File: src/rtl/pulse_stretch_timer.sv
// Retriggerable-queue pulse stretcher: each trig yields HOLD_CYCLES of out high followed by a GAP_CYCLES low gap.
// Optional macro PULSE_RETRIGGER_EN: a trig during HOLD extends the current pulse instead of queueing.
module pulse_stretch_timer #(
  parameter int HOLD_CYCLES = 1000,
  parameter int GAP_CYCLES  = 100,
  parameter int PEND_W      = 3
) (
  input  logic              clk,
  input  logic              reset,
  input  logic              trig,
  input  logic              clear,
  output logic              out,
  output logic              busy,
  output logic [PEND_W-1:0] pending,
  output logic              overflow
);

  localparam int MAX_CYC = (HOLD_CYCLES > GAP_CYCLES) ? HOLD_CYCLES : GAP_CYCLES;
  localparam int TMR_W   = (MAX_CYC > 1) ? $clog2(MAX_CYC) : 1;

  localparam logic [TMR_W-1:0]  HOLD_LOAD = TMR_W'(HOLD_CYCLES - 1);
  localparam logic [TMR_W-1:0]  GAP_LOAD  = TMR_W'(GAP_CYCLES - 1);
  localparam logic [TMR_W-1:0]  TMR_ZERO  = TMR_W'(0);
  localparam logic [TMR_W-1:0]  TMR_ONE   = TMR_W'(1);
  localparam logic [PEND_W-1:0] PEND_ZERO = PEND_W'(0);
  localparam logic [PEND_W-1:0] PEND_ONE  = PEND_W'(1);
  localparam logic [PEND_W-1:0] PEND_MAX  = {PEND_W{1'b1}};

  typedef enum logic [1:0] {
    IDLE = 2'd0,
    HOLD = 2'd1,
    GAP  = 2'd2
  } state_t;

  state_t             state;
  state_t             state_next;
  logic [TMR_W-1:0]   timer;
  logic [TMR_W-1:0]   timer_next;
  logic [PEND_W-1:0]  pending_next;
  logic               overflow_next;
  logic               enqueue;

  // Next-state, timer and queue bookkeeping.
  always_comb begin
    state_next    = state;
    timer_next    = timer;
    pending_next  = pending;
    overflow_next = overflow;
    enqueue       = 1'b0;

    case (state)
      IDLE: begin
        if (trig) begin
          state_next = HOLD;
          timer_next = HOLD_LOAD;
        end else begin
          timer_next = TMR_ZERO;
        end
      end
      HOLD: begin
`ifdef PULSE_RETRIGGER_EN
        if (trig) begin
          timer_next = HOLD_LOAD;
        end else if (timer == TMR_ZERO) begin
          state_next = GAP;
          timer_next = GAP_LOAD;
        end else begin
          timer_next = timer - TMR_ONE;
        end
`else
        if (timer == TMR_ZERO) begin
          state_next = GAP;
          timer_next = GAP_LOAD;
        end else begin
          timer_next = timer - TMR_ONE;
        end
        enqueue = trig;
`endif
      end
      GAP: begin
        if (timer == TMR_ZERO) begin
          // A trig arriving on the dequeue edge is consumed directly (net zero on pending).
          if (trig || (pending != PEND_ZERO)) begin
            state_next = HOLD;
            timer_next = HOLD_LOAD;
            if (!trig) begin
              pending_next = pending - PEND_ONE;
            end else begin
              pending_next = pending;
            end
          end else begin
            state_next = IDLE;
            timer_next = TMR_ZERO;
          end
        end else begin
          timer_next = timer - TMR_ONE;
          enqueue    = trig;
        end
      end
      default: begin
        state_next = IDLE;
        timer_next = TMR_ZERO;
      end
    endcase

    if (enqueue) begin
      if (pending == PEND_MAX) begin
        overflow_next = 1'b1;
      end else begin
        pending_next = pending + PEND_ONE;
      end
    end else begin
      overflow_next = overflow_next;
    end

    if (clear) begin
      state_next    = IDLE;
      timer_next    = TMR_ZERO;
      pending_next  = PEND_ZERO;
      overflow_next = 1'b0;
    end else begin
      state_next = state_next;
    end
  end

  // State, counters and registered outputs.
  always_ff @(posedge clk or posedge reset) begin
    if (reset) begin
      state    <= IDLE;
      timer    <= TMR_ZERO;
      pending  <= PEND_ZERO;
      overflow <= 1'b0;
      out      <= 1'b0;
      busy     <= 1'b0;
    end else begin
      state    <= state_next;
      timer    <= timer_next;
      pending  <= pending_next;
      overflow <= overflow_next;
      out      <= (state_next == HOLD);
      busy     <= (state_next != IDLE);
    end
  end

endmodule

File: config.mk
export PLATFORM = ihp-sg13g2
export DESIGN_NAME = pulse_stretch_timer
export DESIGN_NICKNAME = d
export VERILOG_FILES = /design/src/rtl/pulse_stretch_timer.sv
export SDC_FILE = /design/constraint.sdc
export NUM_CORES = 1
export LEC_CHECK = 0
export ABC_AREA = 1
export BUFFER_PORTS_ARGS = -buffer_cell sg13g2_buf_2
export CAP_MARGIN = 30
export CORE_AREA = 20 20 83 86
export DETAILED_ROUTE_END_ITERATION = 8
export DIE_AREA = 0 0 103 106
export PLACE_DENSITY = 0.74
export SLEW_MARGIN = 10
export SYNTH_ARGS = -nofsm -noshare
export SYNTH_HDL_FRONTEND = slang
export SYNTH_SLANG_ARGS = --single-unit
File: constraint.sdc
create_clock -name clk -period 3.31 [get_ports clk]
set_input_delay 0.1655 -clock clk [delete_from_list [all_inputs] [get_ports clk]]
set_output_delay 0.1655 -clock clk [all_outputs]
set_load 0.02 [all_outputs]
File: ihp-sg13g2_excerpts/config.mk
# From ihp-sg13g2/config.mk (excerpt)
# A value set with ?= is a default, which the design's own settings replace.
export DONT_USE_CELLS += \
sg13g2_lgcp_1 \
sg13g2_sighold \
sg13g2_slgcp_1 \
sg13g2_dfrbp_2
export MIN_ROUTING_LAYER    ?= Metal2
export MAX_ROUTING_LAYER    ?= Metal5
File: ihp-sg13g2_excerpts/tech.lef
# From ihp-sg13g2/lef/sg13g2_tech.lef (excerpt)
LAYER Metal2
  TYPE ROUTING ;
  DIRECTION VERTICAL ;
  PITCH 0.48 ;
  WIDTH 0.20 ;
END Metal2
LAYER Metal3
  TYPE ROUTING ;
  DIRECTION HORIZONTAL ;
  PITCH 0.42 ;
  WIDTH 0.20 ;
END Metal3
LAYER Metal4
  TYPE ROUTING ;
  DIRECTION VERTICAL ;
  PITCH 0.48 ;
  WIDTH 0.20 ;
END Metal4
LAYER Metal5
  TYPE ROUTING ;
  DIRECTION HORIZONTAL ;
  PITCH 0.42 ;
  WIDTH 0.20 ;
END Metal5
# From ihp-sg13g2/lef/sg13g2_stdcell.lef (excerpt)
SITE CoreSite
  CLASS CORE ;
  SIZE 0.48 BY 3.78 ;
END CoreSite
File: ihp-sg13g2_excerpts/setRC.tcl
# From ihp-sg13g2/setRC.tcl (excerpt)
# kohm/um and pF/um, for estimates until the routed wires are extracted.
set_layer_rc -layer Metal2 -resistance 2.53519E-03 -capacitance 1.69121E-04
set_layer_rc -layer Metal3 -resistance 1.54329E-03 -capacitance 1.82832E-04
set_layer_rc -layer Metal4 -resistance 6.31424E-04 -capacitance 1.66454E-04
set_layer_rc -layer Metal5 -resistance 6.84051E-04 -capacitance 8.57431E-05
set_wire_rc -signal -resistance 2.07259E-03 -capacitance 1.73072E-04
set_wire_rc -clock -resistance 2.48603E-03 -capacitance 1.44812E-04
File: ihp-sg13g2_excerpts/cells.lib
/* An excerpt, not the whole library; the values are those that the flow read. It holds, for a
   selection of cell families, the type with the most instances after synthesis (run 1). Some cells
   of the worst setup path after synthesis (run 1) are included. Delay tables are given for some
   arcs of that path, cut to the rows and columns near its slews and loads. Of an arc's conditions,
   only those that set its delay on the path are kept. Other cells, attributes and tables are
   omitted. */
/* ihp-sg13g2/lib/sg13g2_stdcell_typ_1p20V_25C.lib */
library (sg13g2_stdcell_typ_1p20V_25C) {
  delay_model : table_lookup;
  capacitive_load_unit (1,pf);
  leakage_power_unit : "1pW";
  time_unit : "1ns";
  voltage_unit : "1V";
  input_threshold_pct_fall : 50;
  input_threshold_pct_rise : 50;
  nom_temperature : 25;
  nom_voltage : 1.2;
  output_threshold_pct_fall : 50;
  output_threshold_pct_rise : 50;
  slew_lower_threshold_pct_fall : 20;
  slew_lower_threshold_pct_rise : 20;
  slew_upper_threshold_pct_fall : 80;
  slew_upper_threshold_pct_rise : 80;
  operating_conditions (sg13g2_stdcell_typ_1p20V_25C) {
    process : 1;
    temperature : 25;
    voltage : 1.2;
  }
  lu_table_template (TIMING_DELAY_7x7ds1) {
    variable_1 : input_net_transition;
    variable_2 : total_output_net_capacitance;
  }
  cell (sg13g2_a21o_1) {
    area : 12.7008;
    pin (X) {
      direction : "output";
      function : "((A1*A2)+B1)";
      timing () {
        related_pin : "A1";
        timing_sense : positive_unate;
        timing_type : combinational;
        when : "!B1";
        cell_fall (TIMING_DELAY_7x7ds1) {
          index_1 ("0.0186, 0.0966");
          index_2 ("0.001, 0.0234");
          values ( \
            "0.0920313, 0.15567", \
            "0.121914, 0.18623" \
          );
        }
      }
    }
    pin (A1) {
      direction : "input";
      capacitance : 0.00271758;
    }
    pin (A2) {
      direction : "input";
      capacitance : 0.00280734;
    }
    pin (B1) {
      direction : "input";
      capacitance : 0.00263163;
    }
  }
  cell (sg13g2_buf_4) {
    area : 14.5152;
    pin (X) {
      direction : "output";
      function : "A";
      timing () {
        related_pin : "A";
        timing_sense : positive_unate;
        timing_type : combinational;
        cell_fall (TIMING_DELAY_7x7ds1) {
          index_1 ("0.0186, 0.0966");
          index_2 ("0.001, 0.0936");
          values ( \
            "0.0624446, 0.126646", \
            "0.0998451, 0.165055" \
          );
        }
      }
    }
    pin (A) {
      direction : "input";
      capacitance : 0.00370215;
    }
  }
  cell (sg13g2_dfrbpq_1) {
    area : 48.9888;
    cell_leakage_power : 510.516;
    pin (Q) {
      direction : "output";
      function : "IQ";
      timing () {
        related_pin : "CLK";
        timing_sense : non_unate;
        timing_type : rising_edge;
        cell_fall (TIMING_DELAY_7x7ds1) {
          index_1 ("0.0186, 0.0966, 0.174");
          index_2 ("0.001, 0.0234");
          values ( \
            "0.154285, 0.209118", \
            "0.191894, 0.246853", \
            "0.217177, 0.272107" \
          );
        }
      }
    }
    pin (CLK) {
      direction : "input";
      capacitance : 0.00276968;
    }
    pin (D) {
      direction : "input";
      capacitance : 0.00141962;
    }
    pin (RESET_B) {
      direction : "input";
      capacitance : 0.00508666;
    }
    ff (IQ,IQN) {
      clear : "RESET_B'";
      clocked_on : "CLK";
      next_state : "D";
    }
  }
  cell (sg13g2_inv_1) {
    area : 5.4432;
    cell_leakage_power : 63.0032;
    pin (Y) {
      direction : "output";
      function : "!(A)";
    }
    pin (A) {
      direction : "input";
      capacitance : 0.00286745;
    }
  }
  cell (sg13g2_nand2_1) {
    area : 7.2576;
    cell_leakage_power : 81.2456;
    pin (Y) {
      direction : "output";
      function : "!(A*B)";
    }
    pin (A) {
      direction : "input";
      capacitance : 0.00288593;
    }
    pin (B) {
      direction : "input";
      capacitance : 0.00297812;
    }
  }
  cell (sg13g2_nand4_1) {
    area : 10.8864;
    pin (Y) {
      direction : "output";
      function : "!(A*B*C*D)";
      timing () {
        related_pin : "A";
        timing_sense : negative_unate;
        timing_type : combinational;
        cell_fall (TIMING_DELAY_7x7ds1) {
          index_1 ("0.0186, 0.0966");
          index_2 ("0.001, 0.0234");
          values ( \
            "0.0571422, 0.23621", \
            "0.0832838, 0.269501" \
          );
        }
      }
    }
    pin (A) {
      direction : "input";
      capacitance : 0.00287103;
    }
    pin (B) {
      direction : "input";
      capacitance : 0.00301034;
    }
    pin (C) {
      direction : "input";
      capacitance : 0.00302907;
    }
    pin (D) {
      direction : "input";
      capacitance : 0.00299934;
    }
  }
  cell (sg13g2_nor2_2) {
    area : 10.8864;
    pin (Y) {
      direction : "output";
      function : "!(A+B)";
      timing () {
        related_pin : "A";
        timing_sense : negative_unate;
        timing_type : combinational;
        cell_rise (TIMING_DELAY_7x7ds1) {
          index_1 ("0.0186, 0.0966");
          index_2 ("0.001, 0.0234");
          values ( \
            "0.0393946, 0.106203", \
            "0.0627281, 0.136898" \
          );
        }
      }
    }
    pin (A) {
      direction : "input";
      capacitance : 0.00580332;
    }
    pin (B) {
      direction : "input";
      capacitance : 0.00560432;
    }
  }
  cell (sg13g2_o21ai_1) {
    area : 9.072;
    pin (Y) {
      direction : "output";
      function : "!((A1+A2)*B1)";
      timing () {
        related_pin : "B1";
        timing_sense : negative_unate;
        timing_type : combinational;
        when : "(!A1 * A2)";
        cell_rise (TIMING_DELAY_7x7ds1) {
          index_1 ("0.0186, 0.0966");
          index_2 ("0.001, 0.0234");
          values ( \
            "0.0262113, 0.103863", \
            "0.049992, 0.147256" \
          );
        }
      }
    }
    pin (A1) {
      direction : "input";
      capacitance : 0.00337155;
    }
    pin (A2) {
      direction : "input";
      capacitance : 0.0033406;
    }
    pin (B1) {
      direction : "input";
      capacitance : 0.00320963;
    }
  }
}
; Yosys cells after proc, flatten, opt, wreduce, memory -nomap -nowiden
; Cells that the tools add are included.
[op_classes]
add_sub_neg = 3
multipliers = 0
n_div = 0
order_cmp = 0
n_eq_ne = 4
n_shift = 0
n_mux = 24
bitwise_logic = 0
n_reduce_logical = 8
[op_table]
columns = cell, count
row1 = 10-bit two-way mux, 5
row2 = 10-bit case mux with 3 select lines, 1
row3 = 3-bit two-way mux, 7
row4 = 10-bit zero test, 1
row5 = "10-bit by 1-bit subtractor with 10-bit output, second input constant", 1
row6 = 2-bit two-way mux, 4
row7 = 2-bit case mux with 3 select lines, 1
row8 = 2-bit nonzero test, 3
row9 = 1-bit two-way mux, 5
row10 = "2-bit by 1-bit == test with 1-bit output, second input constant", 2
row11 = "3-bit by 1-bit adder with 3-bit output, second input constant", 1
row12 = "3-bit == test, second input constant", 1
row13 = 3-bit nonzero test, 1
row14 = "3-bit by 1-bit subtractor with 3-bit output, second input constant", 1
row15 = "2-bit == test, second input constant", 1
row16 = 2-bit zero test, 1
row17 = 1-bit case mux with 2 select lines, 1
row18 = 2-bit AND reduction, 1
row19 = 1-bit logical OR, 1
[word_totals]
register_bits = 18
latchBits = 0
ram_bits = 0
mem_bits_ro = 0
inputBits = 4
out_inout_bits = 6
wordCells = 45
n_memories = 0

; Depth between registers and ports, before layout
; Gate-level depths: netlist (run 1).
[logic_depth]
ltp_word = 8
mapped_depth = 10
mapped_depth_nobuf = 10

; Least setup slack after synthesis (run 1)
; OpenSTA, ideal clock, no wires.
[synth_timing]
path_type = register -> register
from = reg timer[0]
to = reg timer[5]
setup_ns = 0.128
arrival_ns = 1.237
required_ns = 3.182
path_slack_ns = 1.944
stages_incl_launch_ff = 10
path_buffers = 1
period_less_slack_ns = 1.366
path_cell_list = dfrbpq_1 -> nor2_2 -> nand4_1 -> nor3_2 -> nand3_1 -> nor3_2 -> nand2_1 -> a21o_1 -> buf_4 -> o21ai_1
[synth_via]
elab_chain_cells = 4
elab_cells_between_ends = 6
cone_classes = 1 x add/sub / 4 x mux / 1 x reduce/logical
[synth_lines]
columns = element, line_no
row1 = from (decl), 37  ; logic [TMR_W-1:0] timer;
row2 = from (signal assigned), 137  ; timer <= timer_next;
row3 = 10-bit by 1-bit subtractor with 10-bit output / 10-bit zero test (equally long branches), -
row4 = 10-bit two-way mux (on tied branches), "81, 71"
row5 = 10-bit case mux with 3 select lines (*), 51  ; case (state)
row6 = 10-bit two-way mux (*), 116  ; if (clear) begin
row7 = net timer_next[5], 38  ; logic [TMR_W-1:0] timer_next;
; Mark *: on every way through the listed nets, which the timed path passes. The rest lies on a longest branch.
; A chain may end at the register's enable or synchronous reset.

; Final worst setup path (run 1)
[layout_timing]
from = reg timer[0]
to = reg timer[0]
; Same word-level chain as after synthesis.

; Cells and area after synthesis (run 1), for the excerpt's cell types
[synth_cells_by_type]
columns = cell, count, area_um2
row1 = inv_1, 19, 103.4
row2 = dfrbpq_1, 17, 832.8
row3 = nand2_1, 14, 101.6
row4 = o21ai_1, 7, 63.5
row5 = a21o_1, 3, 38.1
row6 = nand4_1, 2, 21.8
row7 = buf_4, 1, 14.5
row8 = nor2_2, 1, 10.9
row9 = other types (11), 46, 455.4
row10 = total, 110, 1642.0

; Worst setup path after synthesis (run 1), arc by arc
; OpenSTA, ideal clock, no wires.
[synth_launch]
path_type = register -> register
launch_clk_at_ns = 0.0000
[synth_arcs]
columns = cell, arc, edges, input_transition_ns, fanout, output_load_pF, arc_delay_ns
row1 = dfrbpq_1, CLK to Q, rise to fall, 0.0000, 3, 0.0120, 0.1722
row2 = nor2_2, A to Y, fall to rise, 0.0460, 5, 0.0171, 0.0975
row3 = nand4_1, A to Y, rise to fall, 0.0895, 4, 0.0163, 0.2080
row4 = nor3_2, C to Y, fall to rise, 0.2142, 4, 0.0136, 0.1551
row5 = nand3_1, A to Y, rise to fall, 0.1458, 4, 0.0141, 0.1734
row6 = nor3_2, C to Y, fall to rise, 0.1532, 4, 0.0117, 0.1324
row7 = nand2_1, A to Y, rise to fall, 0.1262, 1, 0.0027, 0.0672
row8 = a21o_1, A1 to X, fall to fall, 0.0478, 1, 0.0036, 0.1105
row9 = buf_4, A to X, fall to fall, 0.0294, 10, 0.0299, 0.0877
row10 = o21ai_1, B1 to Y, fall to rise, 0.0377, 1, 0.0014, 0.0335
[synth_path_end]
arrival_ns = 1.2374
required_ns = 3.1815
path_slack_ns = 1.9440

==> summary.md, run 1 <==
| Metric | Value |
|---|---|
| Gpl congestion | 0.4730 |
| Most common cell after layout, fill and taps aside | inv_1 |
| Reg-to-Reg Start | timer[0]$_DFF_PP0_ |
| Max clock buf depth | 2 |
| Syn nets | 114 |
| Full die area | 10920 um2 |
| Cell variety after synth | 19 |
| Vias in the first global route | 784 |
| Period minus WS final | 1.703 ns |
| Clock share of power | 15.3% |
| Final Worst Setup Slack | 1.607 ns |
| Hold buffer count at CTS | 0 |
| Sw power | 0.1302 mW |
| H-tree lvl count | 2 |
| Total chip power | 0.5251 mW |
| Final #Nets | 132 |
| WS Path Type | reg -> reg |
| DP Cell Count | 121 |
| Vias per cell | 5.682 |
| CP max-delay cell | nand4_1 |
| RSZ-0062 raised after global routing | false |
| Drc violations | 0 |
| Antenna violations before repair | 0 |
| Slew headroom | 89.10% |
| Data required, critical path | 3.37 ns |
| Setup bufs post-CTS | 0 |
| Total track usage | 3.911% |
| HPWL Detailed | 2.060 mm |
| Boundary Pins | 10 |
| Critical path origin | timer[0]$_DFF_PP0_ |
| Setup-failing EPs final | 0 |
| CP Max Fanout | 8 |
| Worst hold path class | in -> reg |
| Area leader, netlist | dfrbpq_1 |
| Maximum achievable frequency | 0.5873 GHz |
| Area grow syn2layout | 9.171% |
| Die H | 106 um |
| Post-synthesis sequential area ratio | 50.72% |
| Routed len/inst | 20.18 um |
| Yosys warns | 1 |
| Diode count | 0 |
| Cell Pwr Density | 292.9 nW/um2 |
| Max-fanout violation count | 0 |
| Data arrival, critical path | 1.76 ns |
| Share of the clock period used by the worst path after layout | 51.44% |
| Core Area | 3774 um2 |
| Worst-path clk slew | 0.06 ns |
| R2R Path End | timer[0]$_DFF_PP0_ |
| Worst Max-Slew Pin Slew | 0.2733 ns |
| Cell Int Power | 0.3948 mW |
| Die X | 103 um |
| Final Max Tran Viols | 0 |
| Reg power frac | 63.8% |
| Syn Inst Count | 110 |
| Critical Path End | timer[0]$_DFF_PP0_ |
| Total gr overflow | 0 |
| CTS tree | built |
| DR pass1 iterations | 4 |
| Core Rows | 16 |
| Dpl ws | 1.619 ns |
| Via count | 733 |
| Setup crit end kind | flip-flop |
| Commonest cells after routing, fill and taps aside | inv_1, dfrbpq_1, nand2_1, buf_2, nand3_1 |
| Status | finished clean |
| Top cell type's share of synthesized area | 50.72% |
| Share of post-route cells with drive strength above 1 | 14.73% |
| Mean Syn Cell Area | 14.93 um2 |
| Comb power frac | 20.9% |
| Total clock sinks | 17 |
| Max Cap Viol | 0 |
| Mapped cell area | 1642 um2 |
| Post-CTS sizing | 0 |
| Tap Cells | 0 |
| Slowest stage delay, CP | 0.26 ns |
| DRT iter0 DRCs | 18 |
| Pleak | 129.8 nW |
| First-pass GRT wire length | 4.586 mm |
| R2R cell count | 9 |
| Top cells by area, synth | dfrbpq_1, nand3_1, inv_1 |
| Non-filler cells, final | 129 |
| Multi-input gate area | 691.3 um2 |
| Final WL | 2.603 mm |
| Initial Util | 43.51% |
| Antenna-violating nets left | 0 |
| Area occupied by registers | 832.8 um2 |
| Maximum vdd drop | 0.001653 V |
| #FFs+latches synth | 17 |
| R2r setup slk | 1.61 ns |
| Setup TNS | 0 ns |
| Sw Share | 24.79% |
| Most frequent CP cell | nor3_2 |
| CTS Buf Count | 5 |
| Fillcell total | 231 |
| Port buffer count | 9 |
| Startpoint Class | flip-flop |
| Crit path cell chain | nor2_2 -> nand4_1 -> nor3_2 -> nand3_1 -> nor3_2 -> nand2_1 -> a21o_1 -> buf_1 -> o21ai_1 |
| Setup skew after layout | 0.01002 ns |
| Largest net degree at the start of global routing | 9 |
| Worst skew pair latency | 0.19 ns |
| Final hold violation count | 0 |
| Root buffer cell | buf_2 |
registers in the layout, summed over array words and instances, names as in the netlist:
signal	flops
busy	1
out	1
overflow	1
pending	3
state	1
timer	10
power by group through the flow:
| stage | registers, mW | clock network [mW] | logic [mW] |
|---|---|---|---|
| floorplan | 0.341 | 0 | 0.0788 |
| global placement | 0.338 | 0 | 0.105 |
| detailed placement | 0.340 | 0 | 0.109 |
| CTS | 0.335 | 0.0832 | 0.110 |
| global route | 0.337 | 0.0930 | 0.125 |
| finish | 0.335 | 0.0802 | 0.110 |
cell usage after synthesis:
cell type / number
nand4_1: 2
nor2_2: 1
buf_4: 1
nand2_1: 14
nand3_1: 13
inv_1: 19
a21oi_1: 10
nand3b_1: 1
nor2b_1: 2
o21ai_1: 7
xnor2_1: 4
a21o_1: 3
dfrbpq_1: 17
nand2b_1: 3
nor2_1: 8
xor2_1: 1
nand2_2: 1
nor3_2: 2
a21oi_2: 1
through the flow:
step                      util (%)  area, um2  hold WS [ns]
after detailed placement     45.87       1731        0.2847
after CTS                    47.50       1793        0.1314
after global placement       45.87       1731        0.2748
after floorplan                  -       1642        0.2182
final                        47.50       1793        0.1457
after global routing         47.50       1793        0.1337
cells by family after synthesis:
kind of cell              share of synthesized area [%]
buffers and inverters                             7.182
DFF                                               50.72
and+or+nand+nor                                   25.08
xor gates and xnor gates                          4.420
AOI/OAI and AO/OA                                 12.60
critical path: cells and delay by family (launching register included):
family / cells / cell delay (ns)
AND/OR/NAND/NOR: 6 / 1.01
flip-flops: 1 / 0.21
AO/OA/AOI/OAI: 2 / 0.20
buffers and inverters: 1 / 0.15
layout make-up:
class                           instances  share of cell area (%)
Clock buffer                            5                   2.530
Clock inverter                          3                  0.9109
Inverter                               19                   5.769
Multi-Input combinational cell         73                   38.56
Sequential cell                        17                   46.46
Timing Repair Buffer                   12                   5.769
worst min path at each step:
stage,end,cells past startpoint,slack [ns],from
2_1_floorplan,pending[0]$_DFF_PP0_,1,0.22,clear
3_3_place_gp,overflow$_DFFE_PP0P_,2,0.27,overflow$_DFFE_PP0P_
3_5_place_dp,overflow$_DFFE_PP0P_,2,0.28,overflow$_DFFE_PP0P_
4_1_cts,pending[0]$_DFF_PP0_,2,0.13,clear
5_1_grt,pending[0]$_DFF_PP0_,2,0.13,clear
6_report,pending[0]$_DFF_PP0_,2,0.15,clear
metal layers:
layer,track usage [%],up-vias,wire length [um]
Metal1,-,404,-
Metal5,0,-,0
Metal3,5.398,11,1032
Metal4,0.1839,0,81
Metal2,10.94,318,1489
No activity file was read; power rests on OpenSTA's default activity.
==> inputs of run 2 (changes only) <==
--- a/config.mk
+++ b/config.mk
@@ -5,7 +5,7 @@
 export SDC_FILE = /design/constraint.sdc
 export NUM_CORES = 1
 export LEC_CHECK = 0
-export ABC_AREA = 1
+export ABC_AREA = 0
 export BUFFER_PORTS_ARGS = -buffer_cell sg13g2_buf_2
 export CAP_MARGIN = 30
 export CORE_AREA = 20 20 83 86
==> constraint.sdc (replaced) <==
create_clock -name clk -period 1.5 [get_ports clk]
set_input_delay 0.075 -clock clk [delete_from_list [all_inputs] [get_ports clk]]
set_output_delay 0.075 -clock clk [all_outputs]
set_load 0.02 [all_outputs]
==> run 2 against run 1 <==
  * Via count rose by 3.4%
  * Wire length increased by 2.4%
  * Hold slack got worse by 0.025 ns
  * Sequential power up 120%
  * Final area decreased by 1.7%
  * Maximum frequency up 30%
  * Cell count shrank 11%
  * Core utilization shrank 0.82 points
  * Critical endpoint is now pending[1]$_DFF_PP0_
  * Largest cell class unchanged
  * Highest routed layer unchanged
==> summary.md, run 2 <==
| Metric | Value |
|---|---|
| DR pass1 iterations | 4 (unchanged) |
| RSZ-0062 raised after global routing | false |
| Worst-path clk slew | 0.05 ns (about the same) |
| Slew headroom | 86.01% (-3.1 points) |
| CTS Buf Count | 5 (unchanged) |
| Full die area | 10920 um2 (unchanged) |
| WS Path Type | reg -> reg |
| Routed len/inst | 23.17 um (+15%) |
| Area grow syn2layout | 10.97% |
| Critical path origin | timer[0]$_DFF_PP0_ |
| Cell Pwr Density | 659.3 nW/um2 (+130%) |
| Vias in the first global route | 737 (-6.0%) |
| Most frequently used cell type in the post-synthesis netlist | o21ai_1 |
| Hold buffer count at CTS | 0 (unchanged) |
| R2R Path End | pending[1]$_DFF_PP0_ |
| CTS tree | built |
| Max Cap Viol | 0 (unchanged) |
| Critical Path End | pending[1]$_DFF_PP0_ |
| Max reg flops | 10 (unchanged) |
| Antenna-violating nets left | 0 (unchanged) |
| Maximum vdd drop | 0.002496 V (+51%) |
| Setup skew after layout | 0.008032 ns (-0.001988 ns) |
| Setup crit end kind | flip-flop |
| Core Area | 3774 um2 (unchanged) |
| Share of the clock period used by the worst path after layout | 87.60% (+36 points) |
| Setup-failing EPs final | 0 (unchanged) |
| Vias per cell | 6.591 (+16%) |
| Setup bufs post-CTS | 0 (unchanged) |
| Post-synthesis compound-gate area fraction | 14.97% (+2.4 points) |
| Final Max Tran Viols | 0 (unchanged) |
| Boundary Pins | 10 (unchanged) |
| Post-CTS sizing | 0 (unchanged) |
| Antenna violations before repair | 0 (unchanged) |
| Die H | 106 um (unchanged) |
| Area leader, netlist | dfrbpq_1 |
| Cell variety after synth | 24 (+5) |
| Maximum achievable frequency | 0.7610 GHz (+30%) |
| R2R cell count | 6 (-3) |
| Yosys warns | 1 (unchanged) |
| Root buffer cell | buf_2 |
| Xor and xnor fraction of the mapped netlist area | 3.657% (-0.76 points) |
| Data required, critical path | 1.54 ns (-1.83 ns) |
| Post-layout util | 46.68% (-0.82 points) |
| Post-synthesis sequential area ratio | 52.46% (+1.7 points) |
| Initial Util | 42.07% (-1.4 points) |
| Crit path cell chain | or4_1 -> nor4_2 -> buf_1 -> nand4_1 -> nor2b_1 -> a221oi_1 |
| Tap Cells | 0 (unchanged) |
| Most flop-heavy register | timer |
| Total gr overflow | 0 (unchanged) |
| Final hold violation count | 0 (unchanged) |
| Data arrival, critical path | 1.36 ns (-0.40 ns) |
| Top cell type's share of synthesized area | 52.46% (+1.7 points) |
| Max clock buf depth | 2 (unchanged) |
| Total track usage | 3.815% (-0.096 points) |
| Top_reg_cell synth | dfrbpq_1 |
| Synth top cells by count | o21ai_1, dfrbpq_1, nor2_1 |
| HPWL Detailed | 2.084 mm (+1.2%) |
| Via count | 758 (+3.4%) |
| Startpoint Class | flip-flop |
| Worst skew pair latency | 0.19 ns (about the same) |
| CP Max Fanout | 7 (-1) |
| H-tree lvl count | 2 (unchanged) |
| Syn nets | 97 (-15%) |
| Most common cell after layout, fill and taps aside | o21ai_1 |
| Port buffer count | 9 (unchanged) |
| #FFs+latches synth | 17 (unchanged) |
| R2r setup slk | 0.19 ns (-1.42 ns) |
| Commonest cells after routing, fill and taps aside | o21ai_1, dfrbpq_1, buf_2 |
| DRT iter0 DRCs | 65 (+47) |
| First-pass GRT wire length | 4.564 mm (-0.48%) |
| Die X | 103 um (unchanged) |
| CP max-delay cell | or4_1 |
| Post-synthesis simple-gate area fraction | 25.37% (+0.29 points) |
| Diode count | 0 (unchanged) |
| Mean Syn Cell Area | 17.07 um2 (+14%) |
| Gpl congestion | 0.4772 (+0.89%) |
| Final WL | 2.665 mm (+2.4%) |
| Period minus WS final | 1.314 ns (-0.3886 ns) |
| Status | finished clean |
| Largest family of logic cells by synthesized area | simple AND/OR/NAND/NOR gates |
| Top flop regs | timer (10), pending (3) |
| Max-fanout violation count | 0 (unchanged) |
| Final #Nets | 118 (-11%) |
| Syn Inst Count | 93 (-15%) |
| Total clock sinks | 17 (unchanged) |
| Total chip power | 1.162 mW (+120%) |
| Core Rows | 16 (unchanged) |
| Setup TNS | 0 ns (unchanged) |
| Slowest stage delay, CP | 0.27 ns (about the same) |
| Worst Max-Slew Pin Slew | 0.3507 ns (+0.07744 ns) |
| Worst hold path class | in -> reg |
| Pleak | 130.7 nW (+0.69%) |
| Drc violations | 0 (unchanged) |
| Top cells by area, synth | dfrbpq_1, o21ai_1, nor2_1 |
| Mapped cell area | 1588 um2 (-3.3%) |
| Largest net degree at the start of global routing | 9 (unchanged) |
| Reg-to-Reg Start | timer[0]$_DFF_PP0_ |
| Share of post-route cells with drive strength above 1 | 15.65% (+0.92 points) |
| Multiplexer share of the synthesized area | 1.257% (+1.3 points) |
==> run 2: cell types whose count changed after synthesis, moves of 3 or more <==
cell,previous run,this run
a21o_1,3,0
a21oi_1,10,5
inv_1,19,4
nand2_1,14,4
nand3_1,13,4
nor4_1,0,3
o21ai_1,7,18
xnor2_1,4,1
==> run 2: per-layer routing <==
metal	up-vias	wire [um]	global-route usage, %	share of wire [%]
Metal5	-	0	0	0
Metal4	0	121	0.2299	4.5
Metal3	33	1146	5.629	43
Metal2	332	1397	10.11	52
Metal1	393	-	-	-
==> run 2: layout make-up <==
class	count	area (um2)
fill	238	2012
sequential	17	832.8
multi-input combinational	71	718.5
timing repair buffer	15	127.0
clock buffer	5	45.36
inverter	4	21.77
clock inverter	3	16.33
==> run 2: critical path, delay by kind of cell (launching register included) <==
family,cells,cell delay [ns]
compound gates,1,0.11
buf+inv,1,0.18
flops,1,0.23
simple gates,4,0.65
==> run 2: power by group <==
part | total (mW) | internal [mW] | switching, mW
logic | 0.244 | 0.110 | 0.134
clock network | 0.173 | 0.0721 | 0.101
registers | 0.745 | 0.698 | 0.0463
total | 1.16 | 0.880 | 0.281
==> run 2: worst min path at each step <==
stage	startpoint	to	slack [ns]	cells past startpoint
floorplan	clear	pending[2]$_DFF_PP0_	0.13	1
global placement	timer[9]$_DFF_PP0_	timer[9]$_DFF_PP0_	0.30	2
detailed placement	timer[9]$_DFF_PP0_	timer[9]$_DFF_PP0_	0.30	2
CTS	clear	out$_DFF_PP0_	0.12	3
global route	clear	out$_DFF_PP0_	0.11	3
finish	clear	out$_DFF_PP0_	0.12	3
==> run 2: cells by family after synthesis <==
logic type,Yosys count
muxes,1
and+or+nand+nor,41
buffers and inverters,5
xor gates and xnor gates,4
DFF,17
AOI/OAI and AO/OA,25
==> run 2: through the flow <==
stage | setup WS, ns | cell area [um2] | instances | hold slack, ns
2_1_floorplan | 0.2989 | 1588 | 93 | 0.1277
3_3_place_gp | 0.2170 | 1700 | 107 | 0.2981
3_5_place_dp | 0.1850 | 1700 | 107 | 0.2998
4_1_cts | 0.1675 | 1762 | 115 | 0.1165
5_1_grt | 0.08061 | 1762 | 115 | 0.1141
6_report | 0.1860 | 1762 | 115 | 0.1205
